$ cat config.mk
export PLATFORM = asap7
export DESIGN_NAME = karatsuba_product_reducer
export DESIGN_NICKNAME = d
export VERILOG_FILES = /design/src/rtl/karatsuba_pkg.sv /design/src/rtl/poly_negacyclic_fold.sv /design/src/rtl/karatsuba_product_reducer.sv
export SDC_FILE = /design/constraint.sdc
export NUM_CORES = 1
export LEC_CHECK = 0
export BUFFER_PORTS_ARGS = -buffer_cell BUFx2_ASAP7_75t_R
export CAP_MARGIN = 20
export CORE_UTILIZATION = 45
export CORNER = BC
export DETAILED_ROUTE_END_ITERATION = 10
export PLACE_DENSITY_LB_ADDON = 0.25
export SYNTH_ARGS = -nofsm -noshare
export SYNTH_HDL_FRONTEND = slang
export SYNTH_HIERARCHICAL = 1
export SYNTH_MINIMUM_KEEP_SIZE = 0
export SYNTH_SLANG_ARGS = --single-unit
$ cat constraint.sdc
# times in ps, capacitances in fF
create_clock -name clk -period 190 [get_ports clk]
set_clock_uncertainty 20 [all_clocks]
set_input_delay 0 -clock clk [delete_from_list [all_inputs] [get_ports clk]]
set_output_delay 0 -clock clk [all_outputs]
set_load 1 [all_outputs]
$ cat src/rtl/karatsuba_pkg.sv
// rtl/karatsuba_pkg.sv - shared state encoding and width helpers for the Karatsuba product path
//
// Contents:
//   state_t     : reducer FSM encoding (IDLE, FOLD, EMIT)
//   prod_width  : width of a (2D-1)-coefficient product word, (2D-1)*N bits
//   idx_width   : width of a coefficient index, clog2(D) bits (never below 1)

package karatsuba_pkg;

  typedef enum logic [1:0] {
    IDLE = 2'd0,
    FOLD = 2'd1,
    EMIT = 2'd2
  } state_t;

  function automatic int prod_width(input int n, input int d);
    return (2 * d - 1) * n;
  endfunction

  function automatic int idx_width(input int d);
    return (d > 1) ? $clog2(d) : 1;
  endfunction

endpackage

$ cat src/rtl/poly_negacyclic_fold.sv
// rtl/poly_negacyclic_fold.sv - combinational negacyclic fold of a product into Z_(2^N)[x]/(x^D+1)
//
// Ports:
//   p : (2D-1)*N product word, coefficient k at bits [(k+1)*N-1 : k*N]
//   c : D*N reduced word, same packing
//
// Since x^D = -1, every term p_(i+D) x^(i+D) folds back as -p_(i+D) x^i.
// The product has no degree 2D-1 term, so the top coefficient passes through.

module poly_negacyclic_fold
  import karatsuba_pkg::*;
#(
  parameter int N = 4,
  parameter int D = 4
) (
  input  logic [prod_width(N, D)-1:0] p,
  output logic [D*N-1:0]              c
);

  // Plain N-bit subtract: wraps mod 2^N, no saturation.
  for (genvar i = 0; i < D - 1; i++) begin : g_sub
    assign c[i*N +: N] = p[i*N +: N] - p[(i+D)*N +: N];
  end

  assign c[(D-1)*N +: N] = p[(D-1)*N +: N];

endmodule

$ cat src/rtl/karatsuba_product_reducer.sv
// rtl/karatsuba_product_reducer.sv - folds a Karatsuba product negacyclically and streams D coefficients
//
// Ports:
//   clk, rst_n : clock (rising edge), asynchronous active-low reset
//   in_valid   : in_p holds a product this cycle
//   in_ready   : block is idle and will accept a product
//   in_p       : (2D-1)*N product word, coefficient k at bits [(k+1)*N-1 : k*N]
//   out_valid  : out_coef/out_idx/out_last are valid
//   out_ready  : consumer takes the current coefficient
//   out_coef   : reduced coefficient
//   out_idx    : index of out_coef, 0 first
//   out_last   : high with out_idx = D-1
//
// Every output is decoded purely from flops (state, index, result), so there
// is no combinational path from in_valid or out_ready, and an asynchronous
// reset pulls the outputs to their idle values immediately.

module karatsuba_product_reducer
  import karatsuba_pkg::*;
#(
  parameter int N = 4,
  parameter int D = 4
) (
  input  logic                          clk,
  input  logic                          rst_n,
  input  logic                          in_valid,
  output logic                          in_ready,
  input  logic [prod_width(N, D)-1:0]   in_p,
  output logic                          out_valid,
  input  logic                          out_ready,
  output logic [N-1:0]                  out_coef,
  output logic [idx_width(D)-1:0]       out_idx,
  output logic                          out_last
);

  localparam int             PW       = prod_width(N, D);
  localparam int             IW       = idx_width(D);
  localparam logic [IW-1:0]  IDX_LAST = IW'(D - 1);

  state_t          state_q, state_n;
  logic [IW-1:0]   idx_q, idx_n;
  logic [PW-1:0]   prod_q;
  logic [D*N-1:0]  result_q;
  logic [D*N-1:0]  fold_c;
  logic            capture;
  logic            fold_en;

  poly_negacyclic_fold #(
    .N (N),
    .D (D)
  ) u_fold (
    .p (prod_q),
    .c (fold_c)
  );

  always_ff @(posedge clk or negedge rst_n) begin
    if (!rst_n) begin
      state_q  <= IDLE;
      idx_q    <= '0;
      prod_q   <= '0;
      result_q <= '0;
    end else begin
      state_q <= state_n;
      idx_q   <= idx_n;
      if (capture) begin
        prod_q <= in_p;
      end
      if (fold_en) begin
        result_q <= fold_c;
      end
    end
  end

  always_comb begin
    state_n = state_q;
    idx_n   = idx_q;
    capture = 1'b0;
    fold_en = 1'b0;
    unique case (state_q)
      IDLE: begin
        if (in_valid) begin
          capture = 1'b1;
          state_n = FOLD;
        end
      end
      FOLD: begin
        fold_en = 1'b1;
        idx_n   = '0;
        state_n = EMIT;
      end
      EMIT: begin
        if (out_ready) begin
          if (idx_q == IDX_LAST) begin
            idx_n   = '0;
            state_n = IDLE;
          end else begin
            idx_n = idx_q + 1'b1;
          end
        end
      end
      default: begin
        state_n = IDLE;
        idx_n   = '0;
      end
    endcase
  end

  assign in_ready  = (state_q == IDLE);
  assign out_valid = (state_q == EMIT);
  assign out_idx   = idx_q;
  assign out_last  = out_valid && (idx_q == IDX_LAST);
  assign out_coef  = out_valid ? result_q[int'(idx_q)*N +: N] : '0;

endmodule

Yosys cells after proc, flatten, opt, wreduce, memory -nomap -nowiden

Index checks and enable logic that the tools add are counted.

Flip-flop bits (word level): 48
Bits of input ports: 32
Output and inout port bits: 9
Word-level logic and storage cells: 31

$add $sub $neg: 4
Eq/ne operators: 6
Shift-type cells: 1
Multiplexer cells: 11
Bitwise operators: 1
Reductions and logical operators: 4

Operator list:

| operator                                                        | count |
|---|---|
| 16-bit by 5-bit indexed part select with 4-bit output           | 1 |
| 4-bit subtractor                                                | 3 |
| 2-bit 2-to-1 mux                                                | 5 |
| 2-bit case mux with 3 select lines                              | 1 |
| 2-bit == test, second input constant                            | 2 |
| 4-bit 2-to-1 mux                                                | 1 |
| 2-bit by 1-bit != test with 1-bit output, second input constant | 2 |
| 2-bit case mux with 2 select lines                              | 1 |
| 1-bit 2-to-1 mux                                                | 3 |
| 3-bit AND reduction                                             | 1 |
| 2-bit by 1-bit adder with 2-bit output, second input constant   | 1 |
| 2-bit by 1-bit == test with 1-bit output, second input constant | 1 |
| 2-bit zero test                                                 | 1 |
| 2-bit != test, second input constant                            | 1 |
| 2-bit AND reduction                                             | 1 |
| 1-bit logical AND                                               | 1 |
| 1-bit inverter                                                  | 1 |

Logic depth before layout (Yosys ltp)

Gate-level depths: netlist of the first run.

Depth in word-level cells: 4
Gate-level depth with buffers: 8
Mapped depth without buffers: 8

Hierarchy

Netlist of the first run, hierarchy kept.

By module, submodules not included:

| module                    | instances | cells an instance | area an instance (um2) | seq. area each (um2) |
|---|---|---|---|---|
| karatsuba_product_reducer | 1         | 236               | 33.228                 | 18.196 |
| poly_negacyclic_fold      | 1         | 52                | 5.876                  | 0.000 |

Worst setup path after synthesis of the first run

Ideal clock, no wire load.

Path kind: register -> register
From: register prod_q[16]
To: register result_q[2]
Library setup time: 14.7 ps
Arrival time: 177.8 ps
Data required time: 155.3 ps
Slack: -22.6 ps
Stages on the path, launching flop included: 9
Buffers on the path: 0
Clock period less this slack: 212.6 ps
Cell sequence: DFFASRHQNx1 -> INVx1 -> INVx2 -> OR2x4 -> FAx1 -> XNOR2x2 -> XNOR2x2 -> AND3x1 -> AO21x1

Word-level cells in the longest chain between the ends: 1

Ends and longest elaborated chain:

| what                     | RTL line                        | text |
|---|---|---|
| start: declaration       | karatsuba_product_reducer.sv:42 | `logic [PW-1:0] prod_q;` |
| start signal: assignment | karatsuba_product_reducer.sv:66 | `prod_q <= in_p;` |
| 4-bit subtractor         | poly_negacyclic_fold.sv:22      | `assign c[i*N +: N] = p[i*N +: N] - p[(i+D)*N +: N];` |
| named net fold_c[2]      | karatsuba_product_reducer.sv:44 | `logic [D*N-1:0] fold_c;` |
| end signal: assignment   | karatsuba_product_reducer.sv:69 | `result_q <= fold_c;` |
| end: declaration         | karatsuba_product_reducer.sv:43 | `logic [D*N-1:0] result_q;` |

The timed path passes the listed nets, and every way through them passes these cells.
A chain may end at the register's enable or synchronous reset.

Worst setup path after layout of the first run

Same ends and word-level chain as after synthesis.

==> flow_metrics.env, run 1 <==
export IMPL_status="complete, but fails checks"
export IMPL_failed_checks="negative hold slack, negative setup slack"
export IMPL_post_dr_wirelength_cell_um=1.36
export IMPL_power_density_nw_per_um2=43600
export IMPL_detailroute_wirelength_m4_um=60
export IMPL_worstReg2RegEnd="result_q[2]$_DFFE_PN0P_"
export IMPL_drt_antenna_violating_nets=0
export IMPL_tightestPinTransition_ps=180
export IMPL_num_vias=3337
export IMPL_power_leakage_nw=32.3
export IMPL_route_layer_m2_wl_um=296
export IMPL_grt_max_degree=49
export IMPL_final_instance_count_excl_fill=636
export IMPL_worstPathArrival_ps=219
export IMPL_detailed_place_hpwl_um=483
export IMPL_synth_xor_xnor_area_share=0.0626
export IMPL_cts_buffers=5
export IMPL_clock_sinks=48
export IMPL_internal_power_w=0.00174
export IMPL_final_design_area_no_fill_sq_um=61.5
export IMPL_clk_transition_reported_paths_ps=30
export IMPL_timing_critical_path_fanout_max=2
export IMPL_slew_headroom=0.438
export IMPL_die_x_um=11.3
export IMPL_placedCellCount=460
export IMPL_residual_drc_count=0
export IMPL_worstSetupEndpointType="register"
export IMPL_drt_first_pass_iters=4
export IMPL_ios=41
export IMPL_simple_gate_share_of_the_synthesized_area=0.179
export IMPL_die_area_sq_um=128
export IMPL_netlist_area_sq_um=39.1
export IMPL_m3_length_um=480
export IMPL_setup_slack_ps=-21.1
export IMPL_layout_nets=603
export IMPL_max_cap_viols=0
export IMPL_post_synth_inst_count=288
export IMPL_detailedPlace_worstSlack_ps=-18.5
export IMPL_cts_root_buffer_cell="BUFx2"
export IMPL_grt_setup_unrepaired="true"
export IMPL_power_share_combinational=0.641
export IMPL_finalHoldViolations=9
export IMPL_worst_r2r_cell_count=8
export IMPL_die_height_um=11.3
export IMPL_worst_ir_drop_vdd_mv=13.4
export IMPL_worst_hold_path_type="in -> async"
export IMPL_clk_insertion_delay_late_ps=40
export IMPL_period_share=1.11
export IMPL_sequential_cell_area_sq_um=18.2
export IMPL_overflow=0
export IMPL_critical_path_class="reg -> reg"
export IMPL_p_switching_w=0.000942
export IMPL_all_layer_global_routing_usage=0.0798
export IMPL_ctsLongestPathBuffers=2
export IMPL_required_ps=198
export IMPL_tritoncts="done"
export IMPL_mostFrequentLayoutCells="191 x BUFx2, 50 x INVx1, 48 x DFFASRHQNx1, 48 x TIEHIx1, 48 x BUFx3"
export IMPL_power_total_w=0.00268
export IMPL_swShare=0.352
export IMPL_share_of_layout_cells_above_drive_strength_1=0.532
export IMPL_ctsHtreeMaxLevel=2
export IMPL_timing_final_max_slew_violations=0
export IMPL_power_clock_fraction=0.075
export IMPL_power_share_sequential=0.284
export IMPL_antenna_diode_count=0
export IMPL_timing_critical_path_from_type="register"
export IMPL_final_hold_worst_slack_ps=-8.72
export IMPL_final_min_clock_period_ps=211
export IMPL_netlist_top_cell_by_area="DFFASRHQNx1"
export IMPL_port_buffer_count=40
export IMPL_synth_area_leaders="DFFASRHQNx1 47%, AO21x1 9.8%, NOR2x1 7.2%"
export IMPL_fillCellCount=388
export IMPL_area_growth_syn_to_layout_pct=57.3
export IMPL_syn_mean_instance_area_sq_um=0.136
export IMPL_synth_sequential_area_ratio=0.465
export IMPL_yosys_warnings=33
export IMPL_reg2reg_slack_ps=-21
export IMPL_area_used_by_multi_input_combinational_logic_sq_um=16.4
export IMPL_synth_fa_ha_area_frac=0.0157
export IMPL_starting_density_of_the_core=0.459
export IMPL_drt_iter0_markers=78
export IMPL_synth_compound_area_frac=0.158
export IMPL_fmaxAchievable_mhz=4740
export IMPL_grt_pass1_wl_mm=1.31
export IMPL_synth_top_area_share=0.465
export IMPL_route_final_wire_length_um=868
export IMPL_placed_cell_area_sq_um=47.5
export IMPL_gp_routability_congestion=0.524
export IMPL_synth_comb_area_leader="simple AND/OR/NAND/NOR gates"
export IMPL_leading_cell_type_in_the_layout_fill_and_taps_excluded="BUFx2"
export IMPL_drt_vias_per_instance=5.25
export IMPL_setup_viol=10
export IMPL_regToRegStartpoint="prod_q[16]$_DFFE_PN0P_"
export IMPL_ys_ff_latch=48
export IMPL_yosys_cell_types_count=28
export IMPL_core_sq_um=85.3
export IMPL_grt_pass1_vias=3187
export IMPL_placement_rows=34
## per-layer routing
metal  share of wire  GRT usage
M3              0.55      0.184
M4             0.069     0.0215
M5             0.035     0.0210
M2              0.34      0.159
M6                 0          0
M7                 0          0
## synth_stat cells
cell type,instances
NOR2x1,32
TIEHIx1,1
XNOR2x2,6
BUFx4f,1
DFFASRHQNx1,48
AND3x4,1
XOR2x2,6
AO21x2,10
OA222x2,3
BUFx2,9
OR2x4,1
AND2x2,7
BUFx12f,2
OR4x1,1
OR2x2,2
OR3x1,5
AO21x1,44
BUFx6f,1
XNOR2x1,3
INVx2,8
FAx1,3
BUFx3,4
NAND2x1,9
OA21x2,3
AO32x1,4
AND5x1,1
AND3x1,19
INVx1,54
## what timing repair did
| item | 4_1_cts | 5_1_grt |
|---|---|---|
| hold buffers | 101 | 50 |
| hold endpoints to repair | 80 | 18 |
| gates resized for setup | 15 | 5 |
| endpoints found under the setup margin | 12 | 14 |
| pin swaps | 9 | 6 |
| setup buffers | 11 | 9 |
## layout make-up
| cell class | instances | share of cell area |
|---|---|---|
| Tap cell | 68 | 0.0322 |
| Inverter | 62 | 0.0472 |
| Timing Repair Buffer | 243 | 0.312 |
| Tie cell | 48 | 0.0341 |
| Multi-Input combinational cell | 160 | 0.267 |
| Clock buffer | 7 | 0.0116 |
| Sequential cell | 48 | 0.296 |
## sequential cells by signal, indices dropped and copies added (netlist names)
| signal | cells |
|---|---|
| out_idx | 2 |
| prod_q | 28 |
| result_q | 16 |
| state_q | 2 |
## stage by stage
| step | TNS (ps) | utilization |
|---|---|---|
| 6_report | -95.2 | 0.721 |
| 5_1_grt | -158 | 0.721 |
| 4_1_cts | -100 | 0.668 |
| 3_5_place_dp | -57.4 | 0.558 |
| 3_3_place_gp | -46.8 | 0.558 |
| 2_1_floorplan | -53.3 | - |
## how the worst max path moves through the flow
| stage | startpoint | endpoint | cells past startpoint |
|---|---|---|---|
| 2_1_floorplan | prod_q[16]$_DFFE_PN0P_ | result_q[2]$_DFFE_PN0P_ | 8 |
| 3_3_place_gp | prod_q[16]$_DFFE_PN0P_ | result_q[2]$_DFFE_PN0P_ | 8 |
| 3_5_place_dp | prod_q[16]$_DFFE_PN0P_ | result_q[2]$_DFFE_PN0P_ | 8 |
| 4_1_cts | prod_q[20]$_DFFE_PN0P_ | result_q[6]$_DFFE_PN0P_ | 8 |
| 5_1_grt | prod_q[24]$_DFFE_PN0P_ | result_q[10]$_DFFE_PN0P_ | 8 |
| 6_report | prod_q[16]$_DFFE_PN0P_ | result_q[2]$_DFFE_PN0P_ | 8 |
## critical path, cell delays in order (launching register included)
cell and delay [ps]:
DFFASRHQNx1 50, INVx2 10, INVx2 7, OR2x6 18, FAx1 16, XNOR2x2 28, XNOR2x2 20, AND3x1 18
AO21x1 12
## power by group through the flow
stage	Clock, W	Combinational (W)	Sequential [W]
floorplan	0	0.00120	0.000764
global placement	0	0.00144	0.000771
detailed placement	0	0.00145	0.000774
CTS	0.000202	0.00162	0.000761
global route	0.000210	0.00179	0.000773
finish	0.000200	0.00172	0.000762
## cells by family (layout without fill, tap and decap cells)
group           after synthesis  in the layout
compound gates               64             64
xor+xnor                     15             15
fa+ha+maj                     3              3
buf+inv                      79            312
flops                        48             48
other cells                   1             48
simple gates                 78             78
No activity file was read; power rests on OpenSTA's default activity.
==> inputs of run 2 (changes only) <==
--- a/config.mk
+++ b/config.mk
@@ -7,6 +7,7 @@
 export LEC_CHECK = 0
 export BUFFER_PORTS_ARGS = -buffer_cell BUFx2_ASAP7_75t_R
 export CAP_MARGIN = 20
+export CORE_ASPECT_RATIO = 1.2
 export CORE_UTILIZATION = 45
 export CORNER = BC
 export DETAILED_ROUTE_END_ITERATION = 10
==> flow_metrics.env, run 2 (synthesized netlist as in run 1, its figures left out) <==
export IMPL_grt_setup_unrepaired="true"
export IMPL_route_final_wire_length_um=886
export IMPL_largest_register="prod_q"
export IMPL_placement_rows=37
export IMPL_largest_register_ffs=28
export IMPL_fmaxAchievable_mhz=4710
export IMPL_power_leakage_nw=31.7
export IMPL_residual_drc_count=0
export IMPL_detailed_place_hpwl_um=468
export IMPL_post_dr_wirelength_cell_um=1.38
export IMPL_die_height_um=12.2
export IMPL_final_min_clock_period_ps=212
export IMPL_critPathBufInv=2
export IMPL_critical_path_slowest_cell="DFFASRHQNx1"
export IMPL_power_total_w=0.00261
export IMPL_all_layer_global_routing_usage=0.0762
export IMPL_cp_top_family="flip-flops"
export IMPL_num_vias=3431
export IMPL_drt_first_pass_iters=3
export IMPL_drt_antenna_violating_nets=0
export IMPL_overflow=0
export IMPL_cts_root_buffer_cell="BUFx2"
export IMPL_timing_critical_path_from_type="register"
export IMPL_die_x_um=10.5
export IMPL_area_growth_syn_to_layout_pct=56.4
export IMPL_layout_top_registers="prod_q: 28 flops, result_q: 16 flops"
export IMPL_drt_vias_per_instance=5.35
export IMPL_cts_buffers=5
export IMPL_setup_slack_ps=-22.5
export IMPL_grt_max_degree=49
export IMPL_worst_ir_drop_vdd_mv=9.38
export IMPL_detailroute_wirelength_m4_um=56
export IMPL_timing_setup_tns_ps=-110
export IMPL_required_ps=200
export IMPL_gp_routability_congestion=0.529
export IMPL_tritoncts="done"
export IMPL_grt_pass1_wl_mm=1.29
export IMPL_port_buffer_count=40
export IMPL_worstPathArrival_ps=222
export IMPL_finalHoldViolations=0
export IMPL_drt_iter0_markers=72
export IMPL_core_sq_um=84.7
export IMPL_antenna_diode_count=0
export IMPL_final_hold_worst_slack_ps=5.12
export IMPL_leading_cell_type_in_the_layout_fill_and_taps_excluded="BUFx2"
export IMPL_layout_nets=601
export IMPL_critical_path_class="reg -> reg"
export IMPL_clock_sinks=48
export IMPL_worstSetupEndpointType="register"
export IMPL_period_share=1.12
export IMPL_ios=41
export IMPL_slew_headroom=0.503
export IMPL_critical_path_cell_sequence="INVx2, INVx2, OR2x6, FAx1, XNOR2x2, XNOR2x2, AND3x1, AO21x1"
export IMPL_max_stage_delay_ps=50
export IMPL_clk_insertion_delay_late_ps=43
export IMPL_ctsHtreeMaxLevel=2
export IMPL_share_of_layout_cells_above_drive_strength_1=0.527
export IMPL_mostFrequentLayoutCells="196 x BUFx2, 52 x INVx1, 48 x DFFASRHQNx1, 48 x TIEHIx1, 44 x AO21x1"
export IMPL_worst_hold_path_type="in -> reg"
export IMPL_clk_transition_reported_paths_ps=35
export IMPL_power_density_nw_per_um2=42600
export IMPL_die_area_sq_um=128
export IMPL_tightestPinTransition_ps=159
export IMPL_grt_pass1_vias=3161
export IMPL_max_cap_viols=0
export IMPL_route_layer_m2_wl_um=297
export IMPL_starting_density_of_the_core=0.462
export IMPL_m3_length_um=504
export IMPL_final_util=0.722
export IMPL_fillCellCount=411
export IMPL_failed_checks="negative setup slack"
export IMPL_status="complete, but fails checks"
export IMPL_ctsLongestPathBuffers=2
export IMPL_detailedPlace_worstSlack_ps=-19.4
export IMPL_timing_final_max_slew_violations=0
export IMPL_setup_viol=10
export IMPL_timing_critical_path_fanout_max=2
## run 2: cell types whose count changed in the layout (fill, tap and decap cells not counted), sizes merged
cell,previous run,this run
BUF,250,247
INV,62,64
## run 2: area by class of cell
class                           count  area [sq um]  share of cell area
Multi-Input combinational cell    160          16.4               0.268
Inverter                           62          2.87              0.0470
Sequential cell                    48          18.2               0.297
Tie cell                           48          2.10              0.0343
Timing Repair Buffer              241          18.7               0.306
Clock inverter                      2         0.175             0.00286
Clock buffer                        6         0.539             0.00882
Tap cell                           74          2.16              0.0353
## run 2: what timing repair did
action,4_1_cts,5_1_grt
setup buffers,14,5
pin swaps,8,2
hold buffers,102,52
hold endpoints to repair,80,18
gates resized for setup,5,4
endpoints found under the setup margin,12,14
## run 2: power breakdown
group | total [W] | switching, W | internal (W)
registers | 0.000759 | 0.000127 | 0.000632
clock network | 0.000197 | 0.000130 | 0.0000672
logic | 0.00165 | 0.000685 | 0.000965
## run 2: worst register-to-register path, stage by stage, from the launching register on
cell and delay (ps):
DFFASRHQNx1 50, INVx2 10, INVx2 7, OR2x6 18, FAx1 17, XNOR2x2 28, XNOR2x2 20, AND3x1 17
AO21x1 12
## run 2: final timing paths
kind	start	endpoint	slack, ps	cells past startpoint
setup / recovery	prod_q[16]$_DFFE_PN0P_	result_q[2]$_DFFE_PN0P_	-22	8
max in group asynchronous	rst_n	result_q[5]$_DFFE_PN0P_	106	5
setup reg to reg	prod_q[16]$_DFFE_PN0P_	result_q[2]$_DFFE_PN0P_	-22	8
hold reg to reg	result_q[11]$_DFFE_PN0P_	result_q[11]$_DFFE_PN0P_	29	2
min in group asynchronous	rst_n	prod_q[27]$_DFFE_PN0P_	11	5
hold / removal	in_p[14]	prod_q[14]$_DFFE_PN0P_	5	7
## run 2: routing by layer
metal  track usage  vias up  part of all wire
M1               -     1393                 -
M2           0.148     1870              0.34
M3           0.172      144              0.57
M4          0.0218       24             0.063
M5          0.0279        0             0.030
M6               0        0                 0
M7               0        -                 0
## run 2: per-stage QoR
stage                     cells  instance area [sq um]
after global placement      462                   47.3
after global routing        641                   61.2
after detailed placement    462                   47.3
after CTS                   585                   56.9
after floorplan             335                   41.2
final                       641                   61.2
==> inputs of run 3 (changes only) <==
--- a/config.mk
+++ b/config.mk
@@ -10,6 +10,7 @@
 export CORE_ASPECT_RATIO = 1.2
 export CORE_UTILIZATION = 45
 export CORNER = BC
+export CTS_CLUSTER_SIZE = 30
 export DETAILED_ROUTE_END_ITERATION = 10
 export PLACE_DENSITY_LB_ADDON = 0.25
 export SYNTH_ARGS = -nofsm -noshare
==> constraint.sdc (replaced) <==
# times in ps, capacitances in fF
create_clock -name clk -period 250 [get_ports clk]
set_clock_uncertainty 20 [all_clocks]
set_input_delay 0 -clock clk [delete_from_list [all_inputs] [get_ports clk]]
set_output_delay 0 -clock clk [all_outputs]
set_load 1 [all_outputs]
==> flow_metrics.env, run 3 (synthesized netlist as in run 1, its figures left out) <==
export IMPL_layout_top_registers="prod_q: 28 flops, result_q: 16 flops"
export IMPL_port_buffer_count=40
export IMPL_critical_path_class="reg -> reg"
export IMPL_die_x_um=10.5
export IMPL_setup_viol=0
export IMPL_cts_root_buffer_cell="BUFx2"
export IMPL_ctsHtreeMaxLevel=2
export IMPL_all_layer_global_routing_usage=0.0711
export IMPL_tritoncts="done"
export IMPL_drt_first_pass_iters=3
export IMPL_status="finished, final reports clean"
export IMPL_clock_sinks=48
export IMPL_clk_insertion_delay_late_ps=44
export IMPL_finalHoldViolations=0
export IMPL_ctsLongestPathBuffers=2
export IMPL_critical_path_cell_sequence="AND3x4, NOR2x1, AO21x2, BUFx2"
export IMPL_detailedPlace_worstSlack_ps=33.7
export IMPL_drt_vias_per_instance=5.28
export IMPL_cts_buffers=5
export IMPL_detailed_place_hpwl_um=433
export IMPL_num_vias=3141
export IMPL_worstPathArrival_ps=243
export IMPL_power_density_nw_per_um2=32700
export IMPL_leading_cell_type_in_the_layout_fill_and_taps_excluded="BUFx2"
export IMPL_largest_register_ffs=28
export IMPL_route_final_wire_length_um=792
export IMPL_area_growth_syn_to_layout_pct=44.4
export IMPL_layout_nets=555
export IMPL_clk_transition_reported_paths_ps=36
export IMPL_period_share=0.931
export IMPL_ios=41
export IMPL_die_area_sq_um=128
export IMPL_largest_register="prod_q"
export IMPL_postCtsSetupBuffers=0
export IMPL_route_layer_m2_wl_um=275
export IMPL_setup_slack_ps=17.3
export IMPL_worst_hold_path_type="in -> reg"
export IMPL_cts_resized=0
export IMPL_placement_rows=37
export IMPL_tightestPinTransition_ps=154
export IMPL_worstSetupEndpointType="register"
export IMPL_mostFrequentLayoutCells="198 x BUFx2, 54 x INVx1, 48 x DFFASRHQNx1, 48 x TIEHIx1, 44 x AO21x1"
export IMPL_antenna_diode_count=0
export IMPL_timing_setup_tns_ps=0
export IMPL_die_height_um=12.2
export IMPL_max_cap_viols=0
export IMPL_post_dr_wirelength_cell_um=1.33
export IMPL_required_ps=260
export IMPL_max_stage_delay_ps=69
export IMPL_detailroute_wirelength_m4_um=58
export IMPL_grt_max_degree=58
export IMPL_grt_setup_unrepaired="false"
export IMPL_drt_iter0_markers=79
export IMPL_worst_ir_drop_vdd_mv=7.38
export IMPL_share_of_layout_cells_above_drive_strength_1=0.480
export IMPL_timing_final_max_slew_violations=0
export IMPL_fmaxAchievable_mhz=4300
export IMPL_power_leakage_nw=27.2
export IMPL_timing_critical_path_from_type="register"
export IMPL_m3_length_um=425
export IMPL_routed_top_layer="M5"
export IMPL_grt_pass1_vias=2856
export IMPL_grt_pass1_wl_mm=1.19
export IMPL_gp_routability_congestion=0.533
export IMPL_residual_drc_count=0
export IMPL_overflow=0
export IMPL_drt_antenna_violating_nets=0
export IMPL_slew_headroom=0.519
export IMPL_final_min_clock_period_ps=233
export IMPL_timing_critical_path_fanout_max=57
export IMPL_power_total_w=0.00185
export IMPL_critical_path_slowest_cell="DFFASRHQNx1"
export IMPL_starting_density_of_the_core=0.462
export IMPL_final_hold_worst_slack_ps=6.42
export IMPL_core_sq_um=84.7
-- run 3: cell types whose count changed in the layout (fill, tap and decap cells not counted), sizes merged --
| cell | delta |
|---|---|
| BUF | -46 |
-- run 3: final timing paths --
check	startpoint	cells after the start	endpoint	slack [ps]
min	in_p[9]	7	prod_q[9]$_DFFE_PN0P_	6
max reg2reg	state_q[0]$_DFFE_PN0P_	4	prod_q[22]$_DFFE_PN0P_	17
min reg2reg	result_q[10]$_DFFE_PN0P_	2	result_q[10]$_DFFE_PN0P_	30
min in group asynchronous	rst_n	5	prod_q[14]$_DFFE_PN0P_	8
max in group asynchronous	rst_n	5	prod_q[22]$_DFFE_PN0P_	169
max	state_q[0]$_DFFE_PN0P_	4	prod_q[22]$_DFFE_PN0P_	17
-- run 3: critical path, delay by kind of cell, from the launching register on --
kind	cells	cell delay (ps)
AND/OR/NAND/NOR	2	69
buffers and inverters	1	14
AO/OA/AOI/OAI	1	16
flip-flops	1	69
-- run 3: report_power, final --
part	internal [W]	total [W]	switching [W]
Combinational	0.000632	0.00110	0.000468
Clock	0.0000510	0.000151	0.000100
Sequential	0.000481	0.000597	0.000116
Total	0.00116	0.00185	0.000684
-- run 3: layout make-up --
class	instances	area, sq um
Tap cell	74	2.16
Clock inverter	2	0.175
Sequential cell	48	18.2
Fill cell	426	28.2
Tie cell	48	2.10
Timing Repair Buffer	195	14.2
Multi-Input combinational cell	160	16.2
Clock buffer	6	0.539
Inverter	62	2.83
-- run 3: through the flow --
step | area [sq um] | utilization | cells
CTS | 52.8 | 0.623 | 544
finish | 56.5 | 0.667 | 595
floorplan | 41.2 | - | 335
global route | 56.5 | 0.667 | 595
global placement | 44.6 | 0.527 | 434
detailed placement | 44.6 | 0.527 | 434
-- run 3: repair_timing --
action,4_1_cts,5_1_grt
endpoints found under the hold margin,80,26
hold buffers,102,51
setup endpoints to repair,0,0
-- run 3: per-layer routing --
| layer | vias to the layer above | global-route usage |
|---|---|---|
| M5 | 0 | 0.0302 |
| M3 | 166 | 0.150 |
| M2 | 1652 | 0.145 |
| M6 | 0 | 0 |
| M1 | 1301 | - |
| M4 | 22 | 0.0224 |
| M7 | - | 0 |
